[config.mk]
export PLATFORM = ihp-sg13g2
export DESIGN_NAME = shift_right_seq
export DESIGN_NICKNAME = d
export VERILOG_FILES = /design/src/rtl/shift_right_seq.sv
export SDC_FILE = /design/constraint.sdc
export NUM_CORES = 1
export LEC_CHECK = 0
export BUFFER_PORTS_ARGS = -buffer_cell sg13g2_buf_4
export CORE_MARGIN = 24
export CORE_UTILIZATION = 40
export CTS_BUF_LIST = sg13g2_buf_4
export CTS_CLUSTER_SIZE = 4
export DETAILED_ROUTE_END_ITERATION = 12
export PLACE_DENSITY = 0.75
export SYNTH_ARGS = -nofsm -noshare
export SYNTH_HDL_FRONTEND = slang
export SYNTH_SLANG_ARGS = --single-unit
[constraint.sdc]
create_clock -name clk -period 2.4 [get_ports clk]
set_clock_uncertainty 0.1 [all_clocks]
set_input_delay 0.24 -clock clk [delete_from_list [all_inputs] [get_ports clk]]
set_output_delay 0.24 -clock clk [all_outputs]
set_load 0.03 [all_outputs]
[src/rtl/shift_right_seq.sv]
// Multi-cycle right shifter (SRL/SRA) with start/busy/done handshake, one bit per clock.
// Optional sign fill is enabled by defining SHIFT_RIGHT_ARITH_EN; otherwise zero fill only.
module shift_right_seq #(
  parameter int unsigned N = 32
) (
  input  logic         clk,
  input  logic         rst,
  input  logic         start,
  input  logic [N-1:0] A,
  input  logic [N-1:0] B,
  input  logic         arith,
  output logic         busy,
  output logic         done,
  output logic [N-1:0] Z
);

  localparam int unsigned CW = (N > 2) ? $clog2(N) : 1;
  localparam logic [N-1:0] N_VAL = N'(N);

  typedef enum logic [1:0] {
    IDLE  = 2'd0,
    SHIFT = 2'd1,
    DONE  = 2'd2
  } state_t;

  state_t        state, state_nxt;
  logic [N-1:0]  w, w_nxt;
  logic [N-1:0]  z_nxt;
  logic [N-1:0]  shifted;
  logic [CW-1:0] cnt, cnt_nxt;
  logic          fill, fill_nxt;
  logic          fill_in;

`ifdef SHIFT_RIGHT_ARITH_EN
  assign fill_in = arith & A[N-1];
`else
  logic unused_arith;
  assign unused_arith = arith;
  assign fill_in      = 1'b0;
`endif

  assign shifted = {fill, w[N-1:1]};

  // Next-state and datapath update; start is honoured in IDLE and DONE only
  always_comb begin
    state_nxt = state;
    w_nxt     = w;
    fill_nxt  = fill;
    cnt_nxt   = cnt;
    z_nxt     = Z;
    case (state)
      SHIFT: begin
        w_nxt   = shifted;
        cnt_nxt = cnt - CW'(1);
        if (cnt == CW'(1)) begin
          z_nxt     = shifted;
          state_nxt = DONE;
        end
      end
      default: begin
        state_nxt = IDLE;
        if (start) begin
          w_nxt    = A;
          fill_nxt = fill_in;
          cnt_nxt  = CW'(B);
          if (B == '0) begin
            z_nxt     = A;
            state_nxt = DONE;
          end else if (B >= N_VAL) begin
            z_nxt     = {N{fill_in}};
            state_nxt = DONE;
          end else begin
            state_nxt = SHIFT;
          end
        end
      end
    endcase
  end

  // State, datapath and registered handshake outputs
  always_ff @(posedge clk or posedge rst) begin
    if (rst) begin
      state <= IDLE;
      w     <= '0;
      fill  <= 1'b0;
      cnt   <= '0;
      Z     <= '0;
      busy  <= 1'b0;
      done  <= 1'b0;
    end else begin
      state <= state_nxt;
      w     <= w_nxt;
      fill  <= fill_nxt;
      cnt   <= cnt_nxt;
      Z     <= z_nxt;
      busy  <= (state_nxt == SHIFT);
      done  <= (state_nxt == DONE);
    end
  end

endmodule
== After elaboration in Yosys (flattened, before gate mapping) ==
Cells that the tools add are included.
W data, S select, Z words.

* Register bits after elaboration: 73
* Input port bits: 68
* Output and inout port bits: 34
* Logic and storage cells: 31

* Add/sub/neg operators: 1
* $lt $le $gt $ge: 1
* Equality and inequality tests: 5
* Mux-type cells: 14
* Reduce and logical (&&, ||, !) cells: 4

{| class="wikitable"
|+ Operators with widths
! cell !! count
|-
| $mux W32 || 7
|-
| $ge A32 B6 Y1 const B || 1
|-
| $logic_not A32 Y1 || 1
|-
| $mux W2 || 5
|-
| $mux W5 || 2
|-
| $eq A5 B1 Y1 const B || 1
|-
| $sub A5 B1 Y5 const B || 1
|-
| $eq A2 B1 Y1 const B || 2
|-
| $reduce_and A3 Y1 || 1
|-
| $reduce_bool A3 Y1 || 1
|-
| $eq A2 B2 Y1 const B || 1
|-
| $ne A2 B2 Y1 const B || 1
|-
| $reduce_bool A2 Y1 || 1
|}

== Depth between registers and ports, before layout ==
Gate-level depths: netlist (run 1).

* Depth in word-level cells: 6
* Mapped depth: 9
* Mapped depth without buffers: 5

== Worst setup path after synthesis (run 1) ==
No wires, ideal clock.

* Path type: reg2reg
* From: register done (netlist name)
* To: register Z[19]
* Library setup time: 0.138 ns
* Data arrival time: 1.097 ns
* Data required time: 2.162 ns
* Slack: 1.065 ns
* Stages on the path, launching flop included: 10
* Buffers on the path: 4
* Period minus slack after synthesis: 1.335 ns
* Cell sequence: dfrbpq_1 > nand2b_1 > buf_2 > and2_1 > buf_2 > nor2_1 > or2_1 > buf_4 > buf_8 > a221oi_1

{| class="wikitable"
|+ RTL lines
! item !! RTL line !! RTL
|-
| end signal, assigned || 95 || <nowiki>Z <= z_nxt;</nowiki>
|-
| end, declared || 14 || <nowiki>output logic [N-1:0] Z</nowiki>
|}

== Worst setup path in the final report (run 1) ==
* From: register state[0]
* To: register Z[24]

* Word-level cells in the longest chain between the ends: 3
* Elaborated cells on any way between the ends: 6
* Those cells by class: eq/ne (2); mux (1); reduce/logical (3)

{| class="wikitable"
|+ RTL lines
! item !! RTL line !! RTL
|-
| start, declared || 26 || <nowiki>state_t state, state_nxt;</nowiki>
|-
| start signal, assigned || 91 || <nowiki>state <= state_nxt;</nowiki>
|-
| $eq A2 B1 Y1 (*) || 51 || <nowiki>case (state)</nowiki>
|-
| $ne A2 B2 Y1 (no line) (tied with other cells) || - ||
|-
| $reduce_and A3 Y1 (no line) || - ||
|}

Every way passes the cells marked *; elsewhere a longest branch is shown, timed or not.
A chain may end at the register's enable or synchronous reset.

==> qor.yml, run 1 <==
yosys:
  synth.net_count: 477
  synthMostInstantiatedCell: "dfrbpq_1"
  yosysTopAreaCell: "dfrbpq_1"
  synth_area_um2: 6510
  syn_avg_cell_area_um2: 15.9
  yosys_warnings: 1
  ys.flop_type: "dfrbpq_1"
  yosys-top-cells-area: "dfrbpq_1, o21ai_1, a221oi_1, nand2b_1, a21oi_1"
  synth_cells: 409
  yosysUniqueCellTypes: 25
  seq_area_frac_synth_pct: 52.6
  synth_top_area_share_pct: 52.6
  netlist_top_cells_count: "dfrbpq_1, o21ai_1, nand2b_1"
  ys_ff_latch: 70
critical_path:
  setup.worst_path.end_class: "register"
  arrival_ns: 1.87
  worstReg2RegEnd: "Z[24]"
  cp-start-kind: "register"
  setup.worst_path.class: "reg -> reg"
  cp.required_ns: 2.44
  max_stage_delay_ns: 0.37
  rrSetupSlack_ns: 0.56
  worstPathMaxFanout: 8
  ff2ff_path_depth: 7
  r2r_start: "state[0]"
  crit_top_cell: "buf_1"
  slowest_stage: "nor4_2"
  crit_start: "state[0]"
  crit_chain: "nand2b_1 -> nor4_2 -> nor2_1 -> or2_1 -> buf_1 -> buf_1 -> a221oi_1"
  endpoint: "Z[24]"
finish:
  syn_to_final_growth_pct: 28.1
  antenna_cells: 0
  nFillCells: 890
  fin_nets: 614
  multiInputGateArea_um2: 2590
  utilization_pct: 52.6
  regArea_um2: 3430
  drive_above_1_share_pct: 21.5
  fin_area_um2: 8350
sta:
  tightest_slew_ns: 0.361
  drv_slew: 0
  drv_fanout: 1
  finalSetupViolCount: 0
  fmax_ghz: 0.544
  fin_crit_sh_pct: 76.5
  tns_ns: 0
  period_needed_ns: 1.84
  relSlewSlack_pct: 85.6
  rsz0062_at_grt: "false"
  hold_violations: 0
cts:
  cts_htree_levels: 4
  cts_root_buffer: "buf_4"
  clk_path_buf_depth: 2
  cts_sinks: 70
  cts_post_setup_buffers_inserted: 0
  clk_pin_slew_worst_paths_ns: 0.04
  cts_tree: "done"
  holdBufCountCts: 0
  ctsResizeCount: 0
  cts_buffers: 17
  clk_latency_ns: 0.28
status:
  status: "finished, violations left"
  violations: "max-fanout violations"
pwr:
  power.density_nw_per_um2: 303
  p_leak_nw: 524
  peakVddDrop_mv: 4.37
floorplan:
  floorplan.initialDensity_pct: 41.1
  num_rows: 33
  nWellTaps: 0
  io_pins: 102
  core_region_area_um2: 15900
  die_area_um2: 30800
  die_y_um: 176
  die-width_um: 176
drt:
  vias_per_cell: 5.99
  drc: 0
  initialDrtViolationCount: 206
  wl_per_cell_um: 26.9
  vias: 3317
  first_pass_iters: 4
  detail-route-antenna-nets: 0
  wl_um: 14900
grt:
  grt_pass1_vias: 3513
  antenna_found_initial: 0
  grt_pass1_wl_um: 23400
  grt_max_degree: 17
  grt_use_total_pct: 6.74
  gr-total-overflow: 0
placed_design:
  gp_congestion: 0.598
  numPortBuffers: 100
  hpwl_um: 12300
  place_area_um2: 8050
run:
  drv_cap: 0
hold_path:
  hold_path_class: "in -> reg"
cell usage in the layout (no fill, tap or decap), types with 2 or more instances in the layout:
master	n
o21ai_1	67
buf_1	50
nor2_1	14
nand2b_1	47
dfrbpq_1	70
nand3_1	4
nor4_1	9
nor3_1	4
a221oi_1	33
buf_4	117
or2_1	3
inv_1	48
and2_1	2
a21oi_1	33
nor2b_1	21
nand2_1	25
metrics by stage:
stage	setup slack [ns]	power, mW	hold WS, ns	instances
global route	0.410	2.62	0.00894	554
floorplan	0.631	1.85	0.168	409
global placement	0.647	1.99	0.177	527
detailed placement	0.597	1.99	0.180	527
CTS	0.574	2.54	0.0253	554
finish	0.563	2.52	0.0346	554
flip-flops by register name, summed over array words and instances, names as in the netlist:
signal and flops:
Z 32, done 1, w 31, state 1, cnt 5
cell type report:
cell class / instances / area share (%)
Clock buffer: 17 / 2.96
Clock inverter: 10 / 0.652
Inverter: 38 / 2.48
Multi-Input combinational cell: 269 / 31.1
Sequential cell: 70 / 41.1
Timing Repair Buffer: 150 / 21.7
worst max-delay path: cells and delay by family (launching register included):
family / cells / cell delay (ns)
flip-flops: 1 / 0.23
AO/OA/AOI/OAI: 1 / 0.18
AND/OR/NAND/NOR: 4 / 0.87
buffers and inverters: 2 / 0.32
power by group:
| group | switching [mW] | internal (mW) | total (mW) |
|---|---|---|---|
| Sequential | 0.0362 | 1.65 | 1.69 |
| Clock | 0.280 | 0.270 | 0.551 |
| Combinational | 0.136 | 0.151 | 0.287 |
| Total | 0.452 | 2.07 | 2.52 |
cell families (layout without fill, tap and decap cells):
group	count (synthesis)	in the layout	share of synthesized area, %
buf+inv	70	215	7.52
simple gates	134	134	18.2
compound gates	135	135	21.6
flops	70	70	52.6
metal layers:
layer	share of wire [%]	wire [um]	vias up	GRT usage [%]
Metal4	2.6	386	0	0
Metal1	-	-	1754	-
Metal3	45	6690	77	10.8
Metal2	53	7830	1486	16.9
Metal5	0	0	-	0
how the worst min path moves through the flow:
stage          startpoint    end  depth (start not counted)
2_1_floorplan        w[2]   w[1]                          2
3_3_place_gp        w[13]  w[12]                          2
3_5_place_dp        w[14]  w[13]                          2
4_1_cts             A[31]  w[31]                          3
5_1_grt             A[31]  w[31]                          3
6_report            A[31]  w[31]                          3
Power figures use the tool's default switching activity.
==> inputs of run 2 (changes only) <==
clock period = 1.9 ns   (was 2.4 ns; I/O delays follow)
==> run 2 against run 1 <==
Effect of this change:
- the run still ends with max-fanout violations unresolved
- highest routed layer unchanged
- core utilization up 1.5 points
- register-to-register slack worse by 0.12 ns
- setup slack got worse by 0.31 ns
==> qor.yml, run 2 (synthesis results as in run 1) <==
pwr:
  p_leak_nw: 510
  p_int_mw: 2.63
  p_comb_share_pct: 12.0
  power.density_nw_per_um2: 373
  power_frac_seq_pct: 66.5
  p_sw_share_pct: 17.8
  switchingPower_mw: 0.572
  total_power_mw: 3.21
  peakVddDrop_mv: 5.59
  p_clk_share_pct: 21.6
sta:
  period_needed_ns: 1.65
  tns_ns: 0
  finalSetupViolCount: 0
  rsz0062_at_grt: "false"
  relSlewSlack_pct: 86.7
  tightest_slew_ns: 0.333
  fmax_ghz: 0.607
  hold_violations: 0
  fin_crit_sh_pct: 86.7
  drv_slew: 0
  drv_fanout: 1
placed_design:
  gp_congestion: 0.585
  hpwl_um: 12300
  place_area_um2: 8060
  numPortBuffers: 100
cts:
  cts_sinks: 70
  holdBufCountCts: 7
  cts_htree_levels: 4
  clk_path_buf_depth: 2
  cts_post_setup_buffers_inserted: 0
  cts_tree: "done"
  cts_root_buffer: "buf_4"
  clk_pin_slew_worst_paths_ns: 0.04
  clk_latency_ns: 0.28
  ctsResizeCount: 0
  cts_buffers: 17
critical_path:
  max_stage_delay_ns: 0.37
  r2r_start: "state[0]"
  crit_start: "B[2]"
  setup.worst_path.class: "in -> reg"
  setup.worst_path.end_class: "register"
  cp_top_family: "buffers and inverters"
  crit_chain: "dlygate4sd3_1 -> buf_4 -> nor4_1 -> nor2b_1 -> nor4_1 -> or2_1 -> buf_2 -> buf_1 -> a221oi_1"
  worstPathMaxFanout: 8
  crit_top_cell: "nor4_1"
  cp.required_ns: 1.94
  path_buf_inv: 4
  arrival_ns: 1.69
  slowest_stage: "dlygate4sd3_1"
  cp-start-kind: "primary input"
hold_path:
  hold_path_class: "in -> reg"
  worst_hold_startpoint: "A[15]"
grt:
  grt_pass1_wl_um: 23500
  gr-total-overflow: 0
  antenna_found_initial: 0
  grt_use_total_pct: 6.77
  grt_max_degree: 17
  grt_pass1_vias: 3572
finish:
  largest-register: "Z"
  fin_nets: 629
  syn_to_final_growth_pct: 31.8
  drive_above_1_share_pct: 21.3
  reg_top3: "Z x32, w x31, cnt x5"
  final_common_cell: "buf_4"
  fin_area_um2: 8590
  antenna_cells: 0
  largest_reg_flops: 32
  final_cell_mix: "buf_4, dfrbpq_1, o21ai_1"
drt:
  wl_um: 15200
  first_pass_iters: 4
  wl_metal2_um: 8130
  vias_per_cell: 5.98
  wl_per_cell_um: 26.8
  dr_wl_metal4_um: 284
  wl_metal3_um: 6830
  vias: 3401
  dr.max_layer_used: "Metal4"
  initialDrtViolationCount: 238
  detail-route-antenna-nets: 0
  drc: 0
status:
  status: "finished, violations left"
  violations: "max-fanout violations"
floorplan:
  die_y_um: 176
  num_rows: 33
  nWellTaps: 0
  core_region_area_um2: 15900
  floorplan.initialDensity_pct: 41.1
  io_pins: 102
  die-width_um: 176
  die_area_um2: 30800
run:
  drv_cap: 0
[run 2: cell count changes in the layout (fill, tap and decap cells not counted), sizes merged]
cell         delta
dlygate4sd3    +14
buf             +1
[run 2: metal layers]
metal | track usage [%] | vias to the layer above
Metal5 | 0 | -
Metal3 | 10.7 | 46
Metal1 | - | 1788
Metal4 | 0 | 0
Metal2 | 17.1 | 1567
[run 2: worst paths after layout]
path                         end  cells past startpoint  slack [ns]
setup / recovery           Z[11]                      9        0.25
hold / removal             w[15]                      3        0.01
setup reg to reg           Z[11]                      6        0.44
hold reg to reg             w[8]                      2        0.20
max in group asynchronous  Z[17]                      4        1.07
min in group asynchronous   w[2]                      2        0.16
[run 2: power groups by stage]
stage	sequential, mW	combinational (mW)	clock (mW)
after floorplan	2.18	0.149	0
after global placement	2.15	0.362	0
after detailed placement	2.15	0.368	0
after CTS	2.13	0.378	0.708
after global routing	2.14	0.418	0.762
final	2.13	0.384	0.691
[run 2: layout make-up]
cell class                      count  area (um^2)
Multi-Input combinational cell    269         2590
Clock buffer                       17          247
Inverter                           38          207
Clock inverter                     10         54.4
Timing Repair Buffer              165         2050
Fill cell                         901         7280
Sequential cell                    70         3430
[run 2: tightest hold or removal path, delay by kind of cell]
kind | cells | cell delay (ns)
AOI/OAI and AO/OA | 2 | 0.11
buffers and inverters | 1 | 0.06
[run 2: metrics by stage]
step	std cells	setup slack [ns]	utilization, %	hold slack (ns)
floorplan	409	0.181	-	0.168
finish	569	0.253	54.1	0.0147
detailed placement	528	0.251	50.8	0.182
global placement	528	0.317	50.8	0.176
global route	569	0.166	54.1	0.00131
CTS	562	0.264	53.4	0.00171
==> inputs of run 3 (changes only) <==
CTS_BUF_LIST = sg13g2_buf_2 sg13g2_buf_4 sg13g2_buf_8   (was sg13g2_buf_4)
==> run 3 against run 2 <==
Effect of this change:
- the run still ends with max-fanout violations unresolved
- register-to-register slack about the same
- sequential share of layout area shrank 1.7 points
- via count rose by 2.7%
- die area is the same
- critical endpoint is now Z[23]
- highest routed layer unchanged
==> qor.yml, run 3 (synthesis results as in run 1) <==
status:
  violations: "max-fanout violations"
  status: "finished, violations left"
drt:
  vias_per_cell: 5.98
  first_pass_iters: 4
  detail-route-antenna-nets: 0
  drc: 0
  initialDrtViolationCount: 246
  wl_per_cell_um: 26.6
  wl_um: 15500
  vias: 3492
finish:
  antenna_cells: 0
  reg_top3: "Z x32, w x31, cnt x5"
  final_cell_mix: "buf_4, dfrbpq_1, o21ai_1"
  utilization_pct: 56.6
  syn_to_final_growth_pct: 37.8
  drive_above_1_share_pct: 20.7
  final_common_cell: "buf_4"
  largest-register: "Z"
  largest_reg_flops: 32
  fin_cells: 584
  fin_nets: 644
placed_design:
  gp_congestion: 0.585
  dp_cells: 528
  numPortBuffers: 100
  hpwl_um: 12300
critical_path:
  crit_chain: "dlygate4sd3_1 -> buf_4 -> nor4_1 -> nor2b_1 -> nand2_1 -> buf_1 -> o21ai_1 -> a221oi_1"
  cp-start-kind: "primary input"
  cp.required_ns: 2.00
  arrival_ns: 1.73
  slowest_stage: "dlygate4sd3_1"
  worstPathMaxFanout: 7
  setup.worst_path.class: "in -> reg"
  setup.worst_path.end_class: "register"
  max_stage_delay_ns: 0.37
sta:
  fmax_ghz: 0.612
  period_needed_ns: 1.63
  finalSetupViolCount: 0
  tightest_slew_ns: 0.336
  drv_slew: 0
  hold_violations: 0
  fin_crit_sh_pct: 85.9
  drv_fanout: 1
  rsz0062_at_grt: "false"
  tns_ns: 0
  relSlewSlack_pct: 86.6
floorplan:
  floorplan.initialDensity_pct: 41.1
  io_pins: 102
  die_y_um: 176
  die_area_um2: 30800
  num_rows: 33
  die-width_um: 176
  nWellTaps: 0
  core_region_area_um2: 15900
grt:
  grt_use_total_pct: 6.81
  gr-total-overflow: 0
  antenna_found_initial: 0
  grt_pass1_vias: 3650
  grt_max_degree: 17
  grt_pass1_wl_um: 23900
cts:
  cts_tree: "done"
  cts_htree_levels: 4
  holdBufCountCts: 27
  clk_pin_slew_worst_paths_ns: 0.03
  clk_latency_ns: 0.33
  cts_post_setup_buffers_inserted: 0
  ctsResizeCount: 0
  clk_path_buf_depth: 2
  cts_sinks: 70
  cts_buffers: 17
  cts_root_buffer: "buf_4"
pwr:
  peakVddDrop_mv: 5.97
  p_leak_nw: 500
  power.density_nw_per_um2: 401
  total_power_mw: 3.60
run:
  drv_cap: 0
hold_path:
  hold_path_class: "in -> reg"
-- run 3: changes by cell type in the layout (fill, tap and decap cells not counted), sizes merged --
| cell | previous run | this run |
|---|---|---|
| dlygate4sd3 | 14 | 29 |
-- run 3: area by class of cell --
| type | instances | area (um^2) |
|---|---|---|
| multi-input combinational | 269 | 2590 |
| fill | 859 | 6890 |
| clock buffer | 17 | 392 |
| sequential | 70 | 3430 |
| timing repair buffer | 180 | 2300 |
| inverter | 38 | 207 |
| clock inverter | 10 | 54.4 |
-- run 3: power breakdown --
| group | internal, mW | switching, mW | total, mW |
|---|---|---|---|
| clock network | 0.649 | 0.410 | 1.06 |
| logic | 0.224 | 0.180 | 0.404 |
| registers | 2.09 | 0.0461 | 2.13 |
| total | 2.96 | 0.637 | 3.60 |
-- run 3: layer usage --
| metal | routed length, um | vias up | global-route usage (%) |
|---|---|---|---|
| Metal1 | - | 1812 | - |
| Metal2 | 8360 | 1618 | 17.1 |
| Metal3 | 6850 | 62 | 10.8 |
| Metal5 | 0 | - | 0 |
| Metal4 | 310 | 0 | 0 |
-- run 3: through the flow --
stage | instance area [um^2] | hold slack [ns] | setup WS, ns
2_1_floorplan | 6510 | 0.168 | 0.181
3_3_place_gp | 8060 | 0.176 | 0.317
3_5_place_dp | 8060 | 0.182 | 0.251
4_1_cts | 8940 | 0.000119 | 0.301
5_1_grt | 8980 | -0.00266 | 0.191
6_report | 8980 | 0.0123 | 0.267
-- run 3: final timing paths --
kind / from / end / slack [ns] / cells after the start
max in group asynchronous: rst / w[18] / 1.12 / 4
max: B[3] / Z[23] / 0.27 / 8
min in group asynchronous: rst / w[2] / 0.12 / 2
min reg2reg: w[12] / w[11] / 0.19 / 2
min: A[24] / Z[24] / 0.01 / 3
max reg2reg: state[0] / Z[11] / 0.44 / 6
-- run 3: worst max-delay path, delay by kind of cell --
family                 cells  cell delay, ns
and+or+nand+nor            3            0.65
buffers and inverters      3            0.65
AOI/OAI and AO/OA          2            0.24
